===== src/rtl/if_stage.sv =====
// Instruction fetch stage: one-outstanding-request fetch FSM feeding an in-order
// fetch queue, with redirect flush and discard of in-flight words.
module if_stage #(
  parameter logic [31:0] RESET_PC = 32'h0000_0000,
  parameter int unsigned QDEPTH   = 2
) (
  input  logic        clk,
  input  logic        reset,
  output logic        imem_req_valid,
  input  logic        imem_req_ready,
  output logic [31:0] imem_req_addr,
  input  logic        imem_rsp_valid,
  input  logic [31:0] imem_rsp_data,
  input  logic        redirect_valid,
  input  logic [31:0] redirect_pc,
  output logic        id_valid,
  input  logic        id_ready,
  output logic [31:0] id_pc,
  output logic [31:0] id_instr
);

  localparam int unsigned PTR_W = (QDEPTH > 2) ? 2 : 1;
  localparam int unsigned CNT_W = PTR_W + 1;

  typedef enum logic [1:0] {
    S_RUN  = 2'd0,
    S_WAIT = 2'd1,
    S_DROP = 2'd2
  } state_t;

  typedef struct packed {
    logic [31:0] pc;
    logic [31:0] instr;
  } fq_entry_t;

  state_t            state;
  state_t            state_nxt;
  logic [31:0]       fetch_pc;
  logic [31:0]       inflight_pc;
  logic [PTR_W-1:0]  head;
  logic [PTR_W-1:0]  tail;
  logic [CNT_W-1:0]  count;
  fq_entry_t         entries [QDEPTH];

  logic              req_fire;
  logic              push;
  logic              pop;

  assign imem_req_addr = fetch_pc;
  assign id_valid      = (count != '0);

  // Next-state, request handshake and queue push/pop decisions
  always_comb begin
    state_nxt      = state;
    imem_req_valid = 1'b0;
    req_fire       = 1'b0;
    push           = 1'b0;
    pop            = 1'b0;

    imem_req_valid = (state == S_RUN) && !redirect_valid && !reset &&
                     (count < CNT_W'(QDEPTH));
    req_fire       = imem_req_valid && imem_req_ready;
    push           = (state == S_WAIT) && imem_rsp_valid && !redirect_valid;
    pop            = id_valid && id_ready && !redirect_valid;

    case (state)
      S_RUN:  if (req_fire) state_nxt = S_WAIT;
      S_WAIT: begin
        if (imem_rsp_valid)      state_nxt = S_RUN;
        else if (redirect_valid) state_nxt = S_DROP;
      end
      S_DROP: if (imem_rsp_valid) state_nxt = S_RUN;
      default: state_nxt = S_RUN;
    endcase
  end

  always_ff @(posedge clk or posedge reset) begin
    if (reset) begin
      state       <= S_RUN;
      fetch_pc    <= RESET_PC & ~32'h3;
      inflight_pc <= '0;
      head        <= '0;
      tail        <= '0;
      count       <= '0;
    end else begin
      state <= state_nxt;
      if (req_fire) inflight_pc <= fetch_pc;
      if (redirect_valid) begin
        // Flush wins over any same-cycle push or pop
        fetch_pc <= redirect_pc & ~32'h3;
        head     <= '0;
        tail     <= '0;
        count    <= '0;
      end else begin
        if (req_fire) fetch_pc <= fetch_pc + 32'd4;
        if (push)     tail     <= tail + PTR_W'(1);
        if (pop)      head     <= head + PTR_W'(1);
        case ({push, pop})
          2'b10:   count <= count + CNT_W'(1);
          2'b01:   count <= count - CNT_W'(1);
          default: count <= count;
        endcase
      end
    end
  end

  // Queue storage needs no reset; occupancy gates every read
  always_ff @(posedge clk) begin
    if (push) entries[tail] <= '{pc: inflight_pc, instr: imem_rsp_data};
  end

  always_comb begin
    id_pc    = '0;
    id_instr = '0;
    if (id_valid) begin
      id_pc    = entries[head].pc;
      id_instr = entries[head].instr;
    end
  end

endmodule


===== config.mk =====
export PLATFORM = asap7
export DESIGN_NAME = if_stage
export DESIGN_NICKNAME = d
export VERILOG_FILES = /design/src/rtl/if_stage.sv
export SDC_FILE = /design/constraint.sdc
export NUM_CORES = 1
export LEC_CHECK = 0
export BUFFER_PORTS_ARGS = -buffer_cell BUFx2_ASAP7_75t_R
export CELL_PAD_IN_SITES_DETAIL_PLACEMENT = 2
export CELL_PAD_IN_SITES_GLOBAL_PLACEMENT = 2
export CORE_MARGIN = 1
export CORE_UTILIZATION = 37
export CORNER = BC
export DETAILED_ROUTE_END_ITERATION = 7
export PLACE_DENSITY_LB_ADDON = 0.1
export SLEW_MARGIN = 20
export SYNTH_ARGS = -nofsm -noshare
export SYNTH_HDL_FRONTEND = slang
export SYNTH_SLANG_ARGS = --single-unit
export TNS_END_PERCENT = 5

===== constraint.sdc =====
# times in ps, capacitances in fF
create_clock -name clk -period 260 [get_ports clk]
set_input_delay 52 -clock clk [delete_from_list [all_inputs] [get_ports clk]]
set_output_delay 52 -clock clk [all_outputs]
set_load 3 [all_outputs]

# Word-level counts from Yosys, hierarchy flattened
# Memory sizes are Yosys's and may differ from the RTL's.
# Index checks and enable logic that the tools add are counted.
# op_classes
muxes,17
reduce_logical,17
add_sub_neg,5
order_cmp,1
n_eq_ne,7
# op_table
cell,count
$mux 32,4
$add 32x3->32 const B,1
$mux 2,5
$logic_and 1x1->1,8
$reduce_bool 2->1,4
$mux 1,6
$pmux 2 s3,1
$eq 2x1->1 const B,2
$eq 2x2->1 const B,2
$ne 2x2->1 const B,2
$pmux 2 s2,1
$ne 3x3->1 const B,1
$reduce_and 3->1,1
$reduce_bool 3->1,1
$add 1x1->1 const B,2
$add 2x1->2 const B,1
$logic_not 1->1,2
$logic_not 2->1,1
$lt 2x2->1 const B,1
$sub 2x1->2 const B,1
# totals
output_inout_bits,98
word_cells,54
mem_count,1
ram_bits,128
input_bits,70
register_bits,70
# mem_list
memory,depth,width,rd,rd_ports_with_merged_regs,write_ports,line,rtl
entries,2,64,1,0,1,43,fq_entry_t entries [QDEPTH];

# Depth between registers and ports, before layout
# logic_depth
word_depth,7
mapped_depth,7
mapped_depth_nobuf,5

# Worst setup path after synthesis
# OpenSTA, ideal clock, no wires.
# synth_path
path_type,reg2reg
startpoint,"register fetch_pc[21], in the netlist imem_req_addr[21]"
endpoint,"register fetch_pc[30], in the netlist imem_req_addr[30]"
arrival_time_ps,212.5
required_time_ps,254.4
setup_time_ps,5.6
synth_period_minus_slack_ps,218.1
path_stages_with_launch,6
path_buffers,0
slack_ps,41.9
path_cell_list,DFFASRHQNx1 > OR4x1 > OR5x1 > OR4x2 > OA211x2 > OR3x2
# synth_via
elab_chain_cells,3
# synth_rtl
element,line,rtl
"start, declared",38,logic [31:0] fetch_pc;
"start signal, assigned",80,fetch_pc <= RESET_PC & ~32'h3;
"start signal, assigned",90,fetch_pc <= redirect_pc & ~32'h3;
"start signal, assigned",95,if (req_fire) fetch_pc <= fetch_pc + 32'd4;
$add 32x3->32,95,
$mux 32,95,
$mux 32,88,if (redirect_valid) begin
# No other way between the ends. The select of a mux whose other input is x is not followed.
# A chain may end at the register's enable or synchronous reset.

# Worst setup path in the final report
# layout_path
startpoint,register head
endpoint,output port id_instr[17]
# layout_via
elab_chain_cells,2
# layout_rtl
element,line,rtl
"start, declared",40,logic [PTR_W-1:0] head;
"start signal, assigned",97,if (pop) head <= head + PTR_W'(1);
$mem_v2 2x64,--,
$mux 32,115,if (id_valid) begin
"end, declared",19,output logic [31:0] id_instr
# No other way between the ends.

==> metrics.md <==
| Metric | Value |
|---|---|
| # DRC | 0 |
| Power after layout | 3.46 mW |
| Internal | 2.45 mW |
| GRT Total Usage | 8.23% |
| TritonCTS clock tree | done |
| Overflow left after global routing | 0 |
| Final Skew | 4.65 ps |
| Peak supply drop | 5.71 mV |
| Critical path arrival | 208 ps |
| Worst hold slack | 3.28 ps |
| CTS Buffer Depth | 2 |
| Cell Count, Final, Fillers Out | 1364 |
| Final Hold Fails | 0 |
| Worst-skew pair later-pin latency | 64 ps |
| Final setup viols | 0 |
| Share of cells above drive strength 1 | 40.9% |
| First-pass GRT wire length | 4590 um |
| Worst EP required | 208 ps |
| Initial Utilization | 37.4% |
| DRT antenna net count | 0 |
| Vias | 9270 |
| Worst Path Max Fanout | 20 |
| Worst-path clk slew | 13 ps |
| Sequential element share of the synthesized area | 47.0% |
| Crit path time final | 260 ps |
| Area of the die | 431 um2 |
| Synth unique cells | 32 |
| Max_slew headroom | 75.3% |
| Pwr/cell area | 21700 nW/um2 |
| PortBufs | 161 |
| Fin util | 45.8% |
| Part of the power in registers | 48.0% |
| Clock sinks | 190 |
| Synth Cell Area | 130 um2 |
| Clock power frac | 27.3% |
| Slew Limit Fails | 0 |
| Die H | 20.8 um |
| Max-cap viol count | 0 |
| Commonest cells after routing, fill and taps aside | BUFx2, DFFHQNx1, INVx1, AO21x1, NAND2x1 |
| Synth warn | 1 |
| Switching Fraction | 29.2% |
| Avg WL per Cell | 2.23 um |
| Fmax | 3.85 GHz |
| Comb power frac | 24.7% |
| Layout net count | 1284 |
| Register-to-register path setup slack | 27 ps |
| CTS HTree Levels | 4 |
| Clock root buffer | BUFx4 |
| Critical path type | reg2out |
| Min-Delay Path Class | in2reg |
| Die W | 20.8 um |
| Crit-path max cell delay | 42 ps |
| Fin crit share | 99.9% |
| DP HPWL | 2050 um |
| P&R area growth vs syn | 22.4% |
| Pleak | 101 nW |
| Router iterations before antenna repair | 4 |
| RSZ-0062 raised after global routing | yes |
| Status | finished clean |
| Commonest non-fill, non-tap cell in the layout | BUFx2 |
| Initial DRC Count | 225 |
| Number of buffers created by CTS | 17 |
| Crit end category | primary output |
| Post-Syn Instances | 972 |
| Mean post-synth cell area | 0.134 um2 |
| Number of top-level pins | 168 |
| Yosys reg bits | 190 |
| Crit path cell chain | BUFx6f -> BUFx4 -> OA211x2 -> BUFx2 |
| Vias in the first global route | 8936 |
| Sum Neg Setup Slack | 0 ps |
| Worst Tran Pin Value | 79.1 ps |
| WP buf/inv | 3 |
| Largest net degree at the start of global routing | 47 |
| Critical path's slowest cell | DFFASRHQNx1 |
| Placer Congestion | 0.522 |
| Cell Rows | 69 |
| Drt via density | 6.80 |
| N_diodes | 0 |
| CP Launch Type | register |
| Total Routed Length | 3040 um |
| Core area | 348 um2 |
| Dpl cells | 1299 |
| CP top delay family | buffers and inverters |
| P_sw | 1.01 mW |
[state kept, by name (all words and copies together) (netlist names)]
name           flops
entries          124
imem_req_addr     30
inflight_pc       30
count              2
state              2
head               1
tail               1
[what timing repair did]
action,in CTS,in global routing
hold endpoints to repair,12,17
setup buffers,3,0
resized for setup,16,75
endpoints found under the setup margin,62,62
hold buffers,12,14
gates cloned,0,5
pin swaps,0,25
[synthesized netlist by cell type]
cell | n | share of area (%)
DFFHQNx1 | 124 | 28
NAND2x1 | 117 | 7.9
INVx1 | 106 | 3.6
AO21x1 | 95 | 6.4
AND2x2 | 79 | 5.3
BUFx2 | 67 | 3.8
DFFASRHQNx1 | 66 | 19
OA211x2 | 66 | 5.9
OA21x2 | 56 | 4.4
NOR2x1 | 53 | 3.6
AOI21x1 | 38 | 3.4
OR3x1 | 23 | 1.5
AO221x1 | 11 | 1.2
AO32x1 | 11 | 0.99
OR4x1 | 11 | 0.86
AND3x1 | 10 | 0.67
AND4x1 | 7 | 0.55
AO22x1 | 6 | 0.60
XNOR2x2 | 6 | 0.74
OR2x2 | 5 | 0.34
AOI211x1 | 2 | 0.27
OR3x2 | 2 | 0.16
OR5x1 | 2 | 0.18
AO222x2 | 1 | 0.13
BUFx3 | 1 | 0.067
BUFx6f | 1 | 0.11
NAND3x1 | 1 | 0.12
OAI21x1 | 1 | 0.090
OR3x4 | 1 | 0.10
OR4x2 | 1 | 0.090
TIEHIx1 | 1 | 0.034
TIELOx1 | 1 | 0.034
[through the flow]
step	setup slack, ps	instance area [um2]
floorplan	41.9	133
global placement	35.6	147
detailed placement	34.6	147
CTS	-1.55	155
global route	-9.94	159
finish	0.346	159
[routing by layer]
layer / routed length, um / vias up / GRT usage (%) / share of wire [%]
M7: 0 / - / 0 / 0
M6: 0 / 0 / 0 / 0
M5: 75 / 2 / 1.97 / 2.5
M4: 203 / 82 / 2.63 / 6.7
M3: 1410 / 365 / 15.7 / 46
M2: 1350 / 5170 / 20.0 / 44
M1: - / 3651 / - / -
[worst reg2reg max path, delay by kind of cell, from the launching register on]
kind | cells | stage delay (ps)
buffers and inverters | 2 | 41
AND/OR/NAND/NOR | 4 | 115
AO/OA/AOI/OAI | 1 | 15
flip-flops | 1 | 49
[power by group through the flow]
stage / logic, mW / clock network (mW) / registers (mW)
floorplan: 0.616 / 0 / 1.65
global placement: 0.764 / 0 / 1.67
detailed placement: 0.772 / 0 / 1.68
CTS: 0.793 / 0.960 / 1.65
global route: 0.902 / 0.991 / 1.68
finish: 0.856 / 0.944 / 1.66
[worst paths after layout]
kind | startpoint | endpoint | cells past startpoint
setup / recovery | head$_DFFE_PP0P_ | id_instr[17] | 4
hold / removal | imem_rsp_data[3] | entries[0][3]$_DFFE_PP_ | 2
hold reg to reg | entries[0][60]$_DFFE_PP_ | entries[0][60]$_DFFE_PP_ | 1
max in group asynchronous | reset | imem_req_addr[3]$_DFFE_PP0P_ | 4
setup reg to reg | count[1]$_DFFE_PP0P_ | imem_req_addr[31]$_DFFE_PP0P_ | 7
min in group asynchronous | reset | imem_req_addr[30]$_DFFE_PP0P_ | 3
[final cells by class]
class / instances / area (um2)
clock buffer: 27 / 5.07
tap: 138 / 4.02
fill: 2230 / 189
clock inverter: 4 / 0.292
sequential: 190 / 61.2
timing repair buffer: 224 / 20.3
multi-input combinational: 605 / 60.8
tie: 70 / 3.06
inverter: 106 / 4.65
[cell families after synthesis]
kind of cell    count (synthesis)  share of synthesized area (%)
flops                         190                           47.0
buf+inv                       175                           7.49
other cells                     2                         0.0672
compound gates                287                           23.4
simple gates                  312                           21.3
xor+xnor                        6                          0.739
Note: power is estimated with default switching activity, not from simulation.
